`src/rtl/register_file_sb.sv`:
```
// Two-read/one-write register file with registered reads, optional write bypass,
// optional hardwired-zero R0 and a per-register pending (scoreboard) bit with a running count.
module register_file_sb #(
    parameter int DATA_WIDTH = 32,
    parameter int ADDR_WIDTH = 5,
    parameter bit ZERO_REG   = 1'b1,
    parameter bit BYPASS     = 1'b1
) (
    input  logic                  CLK,
    input  logic                  RST,
    input  logic                  READ,
    input  logic [ADDR_WIDTH-1:0] ADDR_R1,
    input  logic [ADDR_WIDTH-1:0] ADDR_R2,
    output logic [DATA_WIDTH-1:0] DATA_R1,
    output logic [DATA_WIDTH-1:0] DATA_R2,
    output logic                  BUSY_R1,
    output logic                  BUSY_R2,
    output logic                  RD_VALID,
    input  logic                  WRITE,
    input  logic [ADDR_WIDTH-1:0] ADDR_W,
    input  logic [DATA_WIDTH-1:0] DATA_W,
    input  logic                  RESERVE,
    input  logic [ADDR_WIDTH-1:0] ADDR_RES,
    output logic [ADDR_WIDTH:0]   PEND_CNT
);

    localparam int DEPTH = 2 ** ADDR_WIDTH;
    localparam logic [ADDR_WIDTH:0] CNT_MAX = (ADDR_WIDTH + 1)'(DEPTH);

    logic [DATA_WIDTH-1:0] regs [DEPTH];
    logic [DEPTH-1:0]      pend;
    logic [DEPTH-1:0]      pend_next;
    logic                  wr_eff;
    logic                  res_eff;
    logic                  cnt_inc;
    logic                  cnt_dec;
    logic [DATA_WIDTH-1:0] rd1_data;
    logic [DATA_WIDTH-1:0] rd2_data;
    logic                  rd1_busy;
    logic                  rd2_busy;

    // Writes and reservations aimed at a hardwired R0 are dropped before touching any state.
    always_comb begin
        wr_eff  = WRITE && !(ZERO_REG && (ADDR_W == '0));
        res_eff = RESERVE && !(ZERO_REG && (ADDR_RES == '0));

        pend_next = pend;
        if (wr_eff)
            pend_next[ADDR_W] = 1'b0;
        if (res_eff)
            pend_next[ADDR_RES] = 1'b1;

        // A write clearing a bit that is re-reserved this edge does not count as a release.
        cnt_inc = res_eff && !pend[ADDR_RES];
        cnt_dec = wr_eff && pend[ADDR_W] && !(res_eff && (ADDR_RES == ADDR_W));
    end

    always_comb begin
        rd1_data = regs[ADDR_R1];
        rd2_data = regs[ADDR_R2];
        if (BYPASS && wr_eff && (ADDR_W == ADDR_R1))
            rd1_data = DATA_W;
        if (BYPASS && wr_eff && (ADDR_W == ADDR_R2))
            rd2_data = DATA_W;

        rd1_busy = BYPASS ? pend_next[ADDR_R1] : pend[ADDR_R1];
        rd2_busy = BYPASS ? pend_next[ADDR_R2] : pend[ADDR_R2];

        if (ZERO_REG && (ADDR_R1 == '0)) begin
            rd1_data = '0;
            rd1_busy = 1'b0;
        end
        if (ZERO_REG && (ADDR_R2 == '0)) begin
            rd2_data = '0;
            rd2_busy = 1'b0;
        end
    end

    // RD_VALID is a one-cycle qualifier with no back-pressure: it is high for exactly the
    // cycle after an edge that sampled READ=1, and DATA_R*/BUSY_R* are meaningful while it is high.
    always_ff @(posedge CLK or negedge RST) begin
        if (!RST) begin
            for (int i = 0; i < DEPTH; i++)
                regs[i] <= '0;
            pend     <= '0;
            PEND_CNT <= '0;
            DATA_R1  <= '0;
            DATA_R2  <= '0;
            BUSY_R1  <= 1'b0;
            BUSY_R2  <= 1'b0;
            RD_VALID <= 1'b0;
        end else begin
            if (wr_eff)
                regs[ADDR_W] <= DATA_W;
            pend <= pend_next;

            if (cnt_inc && !cnt_dec && (PEND_CNT != CNT_MAX))
                PEND_CNT <= PEND_CNT + 1'b1;
            else if (cnt_dec && !cnt_inc && (PEND_CNT != '0))
                PEND_CNT <= PEND_CNT - 1'b1;

            RD_VALID <= READ;
            if (READ) begin
                DATA_R1 <= rd1_data;
                DATA_R2 <= rd2_data;
                BUSY_R1 <= rd1_busy;
                BUSY_R2 <= rd2_busy;
            end
        end
    end

endmodule

```
`config.mk`:
```
export PLATFORM = ihp-sg13g2
export DESIGN_NAME = register_file_sb
export DESIGN_NICKNAME = d
export VERILOG_FILES = /design/src/rtl/register_file_sb.sv
export SDC_FILE = /design/constraint.sdc
export NUM_CORES = 2
export LEC_CHECK = 0
export ABC_CLOCK_PERIOD_IN_PS = 1750
export BUFFER_PORTS_ARGS = -buffer_cell sg13g2_buf_2
export CAP_MARGIN = 20
export CORE_ASPECT_RATIO = 1.2
export CORE_MARGIN = 30
export CORE_UTILIZATION = 60
export CTS_BUF_LIST = sg13g2_buf_4 sg13g2_buf_8 sg13g2_buf_16
export CTS_CLUSTER_SIZE = 5
export DETAILED_ROUTE_END_ITERATION = 10
export GPL_ROUTABILITY_DRIVEN = 0
export PLACE_DENSITY = 0.8
export SLEW_MARGIN = 20
export SYNTH_ARGS = -nofsm -noshare
export SYNTH_HDL_FRONTEND = slang
export SYNTH_SLANG_ARGS = --single-unit
```
`constraint.sdc`:
```
create_clock -name CLK -period 1.75 [get_ports CLK]
set_clock_uncertainty 0.1 [all_clocks]
set_input_delay 0.175 -clock CLK [delete_from_list [all_inputs] [get_ports CLK]]
set_output_delay 0.175 -clock CLK [all_outputs]
set_load 0.005 [all_outputs]
```
## Yosys cells after proc, flatten, opt, wreduce, memory -nomap -nowiden

Cells that the tools add are included.

- Register bits: 1129
- Input port bits: 57
- Output and inout port bits: 73
- Logic and storage cells: 119

- Add/sub/neg operators: 2
- $lt $le $gt $ge: 10
- Equality and inequality tests: 4
- Multiplexer cells: 31
- Bitwise operators: 6
- Reduce and logical (&&, ||, !) cells: 27

Operator list:

| cell | count |
|---|---|
| bitwise mux 1024 bit | 1 |
| two-way mux 32 bit | 11 |
| binary-select mux 32 bit (select 5 bit) | 2 |
| demux 32 bit (select 5 bit) | 1 |
| AND 32 bit | 1 |
| inverter 32 bit | 1 |
| bitwise OR 32 bit | 1 |
| < comparator 5 x 6 -> 1 bit (second input constant) | 4 |
| binary-select mux 1 bit (select 5 bit) | 4 |
| logical NOT 5 bit | 4 |
| greater-or-equal comparator 6 bit (second input constant) | 3 |
| inverter 5 -> 6 bit | 3 |
| equality test 5 bit | 3 |
| logical AND 1 bit | 15 |
| two-way mux 6 bit | 2 |
| demux 1 bit (select 5 bit) | 2 |
| greater-or-equal comparator 5 x 1 -> 1 bit (second input constant) | 2 |
| two-way mux 1 bit | 8 |
| adder 6 x 1 -> 6 bit (second input constant) | 1 |
| logical NOT 1 bit | 6 |
| < comparator 6 x 1 -> 1 bit (second input constant) | 1 |
| != test 6 bit (second input constant) | 1 |
| nonzero test 6 bit | 1 |
| subtractor 6 x 1 -> 6 bit (second input constant) | 1 |
| nonzero test 2 bit | 1 |

## Logic depth before layout (Yosys ltp)

- Word-level depth: 12
- Mapped depth: 12

## Least setup slack after synthesis

Ideal clock, no wire load.

- Path type: input port to flip-flop
- From: in ADDR_R2[2]
- To: reg DATA_R2[20]
- Setup time: 126 ps
- Data arrival time: 1350 ps
- Setup slack: 173 ps
- Stages: 9
- Path through: buf_2 > buf_4 > buf_4 > buf_4 > mux4_1 > mux4_1 > mux2_1 > o21ai_1 > o21ai_1

- Longest elaborated chain between the ends: 6
- Elaborated cells on any way between the ends: 9

Ends and longest elaborated chain:

| element | line | RTL |
|---|---|---|
| start: declaration | 13 | `input logic [ADDR_WIDTH-1:0] ADDR_R2,` |
| inverter 5 -> 6 bit (implied by the code) | 60 | `rd2_data = regs[ADDR_R2];` |
| binary-select mux 32 bit (select 5 bit) | 60 |  |
| two-way mux 32 bit (implied by the code) (2 in series) | 60 |  |
| two-way mux 32 bit | 63 | `if (BYPASS && wr_eff && (ADDR_W == ADDR_R2))` |
| two-way mux 32 bit * | 73 | `if (ZERO_REG && (ADDR_R2 == '0)) begin` |
| end signal: assignment | 105 | `DATA_R2 <= rd2_data;` |
| end: declaration | 15 | `output logic [DATA_WIDTH-1:0] DATA_R2,` |

Mark *: on every way between the ends. The rest lies on a longest branch, timed or not. The select of a mux whose other input is x is not followed.
A chain may end at the register's enable or synchronous reset.

## Worst setup path in the final report

- From: in ADDR_R2[4]
- To: reg DATA_R2[20]

The elaborated chain is that of the path after synthesis.

==> qor.json <==
{
  "status": {
    "run_status": "finished with violations",
    "violations": "fanout limit"
  },
  "grt": {
    "number_of_global_route_vias_before_repair": 43500,
    "grt-ovfl-total": 0,
    "maximum_number_of_pins_on_one_net_before_global_route_repair": 17,
    "grt_pass1_wl_microns": 386000,
    "antenna_found_initial": 1,
    "globalRouteTotalUtil": 0.143
  },
  "placement": {
    "placed_area_sq_um": 118000,
    "place.port_buffers": 129,
    "place_hpwl_microns": 192000
  },
  "die": {
    "die_area_sq_um": 236000,
    "boundaryPins": 130,
    "initial_utilization": 0.602,
    "die_y_microns": 526,
    "tapcell.inserted": 0,
    "rows": 123,
    "die_width_microns": 449,
    "core-area_sq_um": 181000
  },
  "cts": {
    "clk_path_buf_depth": 4,
    "clock_tree.root_cell": "sg13g2_buf_16",
    "insertion_delay_ns": 0.42,
    "cts-htree-levels": 5,
    "cts_inserted_buffers": 269,
    "cts_tree": "built",
    "clkSinkCount": 1096,
    "clk_pin_slew_ns": 0.02
  },
  "synth": {
    "post_synth_mux_area_share": 0.378,
    "syn_inst": 4270,
    "synth-seq-cells": 1096,
    "yosys_warns": 1,
    "count_of_distinct_cell_types_in_the_synthesized_netlist": 38,
    "ys_dominant_reg_cell": "sg13g2_dfrbpq_1",
    "synth_area_per_cell_sq_um": 25.5,
    "xor_xnor_fraction_of_synth_area": 0.00280,
    "yosys.area_share.simple": 0.0381,
    "mappedNetlistNets": 4327,
    "synth-compound-area-share": 0.0370,
    "share_of_synthesized_area_occupied_by_flip_flops_and_latches": 0.494,
    "synth.cell_area_sq_um": 109000,
    "combinational_family_with_the_most_area_after_synthesis": "multiplexers"
  },
  "route": {
    "dr_total_vias": 43900,
    "drt-vias-per-instance": 8.23,
    "wl_per_cell_microns": 50.6,
    "drt-pass1-iter-count": 8,
    "route.detailed.drc": 0,
    "drt_iter0_markers": 3401,
    "ant_nets": 0,
    "routed_wl_microns": 270000
  },
  "sta": {
    "max_freq_ghz": 0.587,
    "period_minus_slack_ns": 1.70,
    "pins_over_their_fanout_limit": 1,
    "final_hold_viol_count": 0,
    "timing_worst_slew_pin_value_ns": 0.467,
    "maxSlewViolCount": 0,
    "timing.final.crit_share": 0.974,
    "rsz0062_at_grt": "yes",
    "max_slew_margin": 0.814,
    "hold-worst-slack_ns": 0.115,
    "finalSetupViolations": 0,
    "final.setup.tns_ns": 0
  },
  "critical_path": {
    "crit_arrival_ns": 1.91,
    "cp_cell_sequence": "dlygate4sd3_1, buf_2, xor2_1, nor4_1, buf_2, buf_1, nand2b_1, o21ai_1, o21ai_1",
    "r2r-start": "pend[26]",
    "critPathBufInv": 4,
    "cp-end-kind": "flop",
    "startpoint": "ADDR_R2[4]",
    "max_stage_delay_ns": 0.36,
    "timing.critical_path.slowest_stage_cell": "sg13g2_dlygate4sd3_1",
    "timing.reg2reg.worst_path_depth": 9,
    "timing.critical_path.required_ns": 1.95,
    "worstSetupPathDepth": 9,
    "cp_max_fo": 8,
    "worstSetupPathType": "input port to flop",
    "crit_path_start_kind": "input port",
    "path_delay_family": "buffers and inverters"
  },
  "finish": {
    "final_instance_area_sq_um": 131000,
    "areaGrowthSynthToFinish_pct": 20.9,
    "drive_above_1_share": 0.175,
    "mostFrequentLayoutCells": "1097 x sg13g2_mux2_1, 1093 x sg13g2_dfrbpq_1, 654 x sg13g2_buf_1, 555 x sg13g2_mux4_1, 340 x sg13g2_buf_2",
    "finalNetCount": 5393,
    "fillerInstances": 6349,
    "mostFrequentLayoutCell": "sg13g2_mux2_1",
    "diodes": 0
  },
  "worst_hold_path": {
    "worst_hold_path_type": "input port to flop",
    "hold-path-cell-count": 5,
    "hold_path.startpoint": "ADDR_R1[4]"
  },
  "pwr": {
    "total_leakage_power_nw": 4460,
    "p_per_area_nw_per_um2": 655,
    "vdd.ir_drop.worst_mv": 19.9
  },
  "flow_run": {
    "timing.max_cap.violations": 0
  }
}
[Yosys cell counts, types with 5 or more instances]
master / count / area (sq um)
sg13g2_a21oi_1: 89 / 807
sg13g2_a221oi_1: 22 / 319
sg13g2_a22oi_1: 106 / 1150
sg13g2_and2_1: 29 / 263
sg13g2_buf_1: 281 / 2040
sg13g2_buf_2: 174 / 1580
sg13g2_buf_4: 50 / 726
sg13g2_buf_8: 19 / 448
sg13g2_dfrbpq_1: 1096 / 53700
sg13g2_inv_1: 102 / 555
sg13g2_mux2_1: 1097 / 19900
sg13g2_mux4_1: 555 / 21100
sg13g2_nand2_1: 37 / 269
sg13g2_nand2b_1: 174 / 1580
sg13g2_nand3_1: 43 / 390
sg13g2_nand4_1: 16 / 174
sg13g2_nor2_1: 74 / 537
sg13g2_nor2_2: 6 / 65.3
sg13g2_nor2b_1: 24 / 218
sg13g2_nor2b_2: 9 / 114
sg13g2_nor3_1: 25 / 227
sg13g2_nor4_1: 9 / 98.0
sg13g2_o21ai_1: 189 / 1710
sg13g2_or2_1: 5 / 45.4
sg13g2_xnor2_1: 12 / 174
sg13g2_xor2_1: 9 / 131
[report_power, final]
part           internal [mW]  total (mW)  switching [mW]
clock network           22.6        32.0            9.38
logic                   6.68        10.9            4.24
registers               40.4        43.2            2.79
[metrics by stage]
step / total power [mW] / utilization / setup WS, ns / instances
final: 86.1 / 0.728 / 0.0454 / 5340
after global routing: 87.9 / 0.728 / -0.0530 / 5340
after CTS: 85.6 / 0.728 / 0.0662 / 5337
after detailed placement: 53.6 / 0.656 / -0.224 / 5027
after global placement: 53.1 / 0.656 / -0.271 / 5026
after floorplan: 49.7 / - / 0.173 / 4270
[worst paths after layout]
| kind | slack [ns] | endpoint |
|---|---|---|
| worst max-delay path | 0.05 | DATA_R2[20] |
| worst min-delay path | 0.12 | DATA_R1[0] |
| max in group asynchronous | 0.51 | regs[162] |
| worst min register to register | 0.19 | DATA_R2[22] |
| min in group asynchronous | 0.44 | regs[192] |
| worst max register to register | 0.09 | PEND_CNT[3] |
[per-layer routing]
metal	global-route usage	vias to the layer above	wire [microns]
Metal5	0.000128	-	614
Metal4	0.0168	61	21400
Metal3	0.215	2337	114000
Metal2	0.355	21800	135000
Metal1	-	19700	-
[cell type report]
| cell class | count | area [sq um] | share of cell area |
|---|---|---|---|
| Sequential cell | 1096 | 53700 | 0.409 |
| Clock inverter | 1 | 5.44 | 0.0000414 |
| Multi-Input combinational cell | 2543 | 49500 | 0.377 |
| Timing Repair Buffer | 1322 | 15200 | 0.116 |
| Clock buffer | 274 | 12400 | 0.0944 |
| Inverter | 104 | 577 | 0.00439 |
[sequential cells by signal (all words and copies together) (netlist names)]
signal,count
BUSY_R1,1
PEND_CNT,6
regs,992
RD_VALID,1
BUSY_R2,1
DATA_R2,32
DATA_R1,32
pend,31
[tightest hold or removal path, delay by kind of cell]
kind	cells	cell delay [ns]
simple gates	2	0.20
compound gates	2	0.13
buf+inv	1	0.10
[cells by family after synthesis]
kind of cell / count (synthesis)
xor gates and xnor gates: 21
muxes: 1652
AOI/OAI and AO/OA: 408
buffers and inverters: 631
and+or+nand+nor: 462
DFF: 1096
[what timing repair did]
action | in CTS | in global routing
gates resized for setup | 0 | 6
hold buffers | 35 | 0
setup buffers | 0 | 3
hold endpoints to repair | 300 | 0
endpoints found under the setup margin | 0 | 1
(Power assumes the default switching activity.)
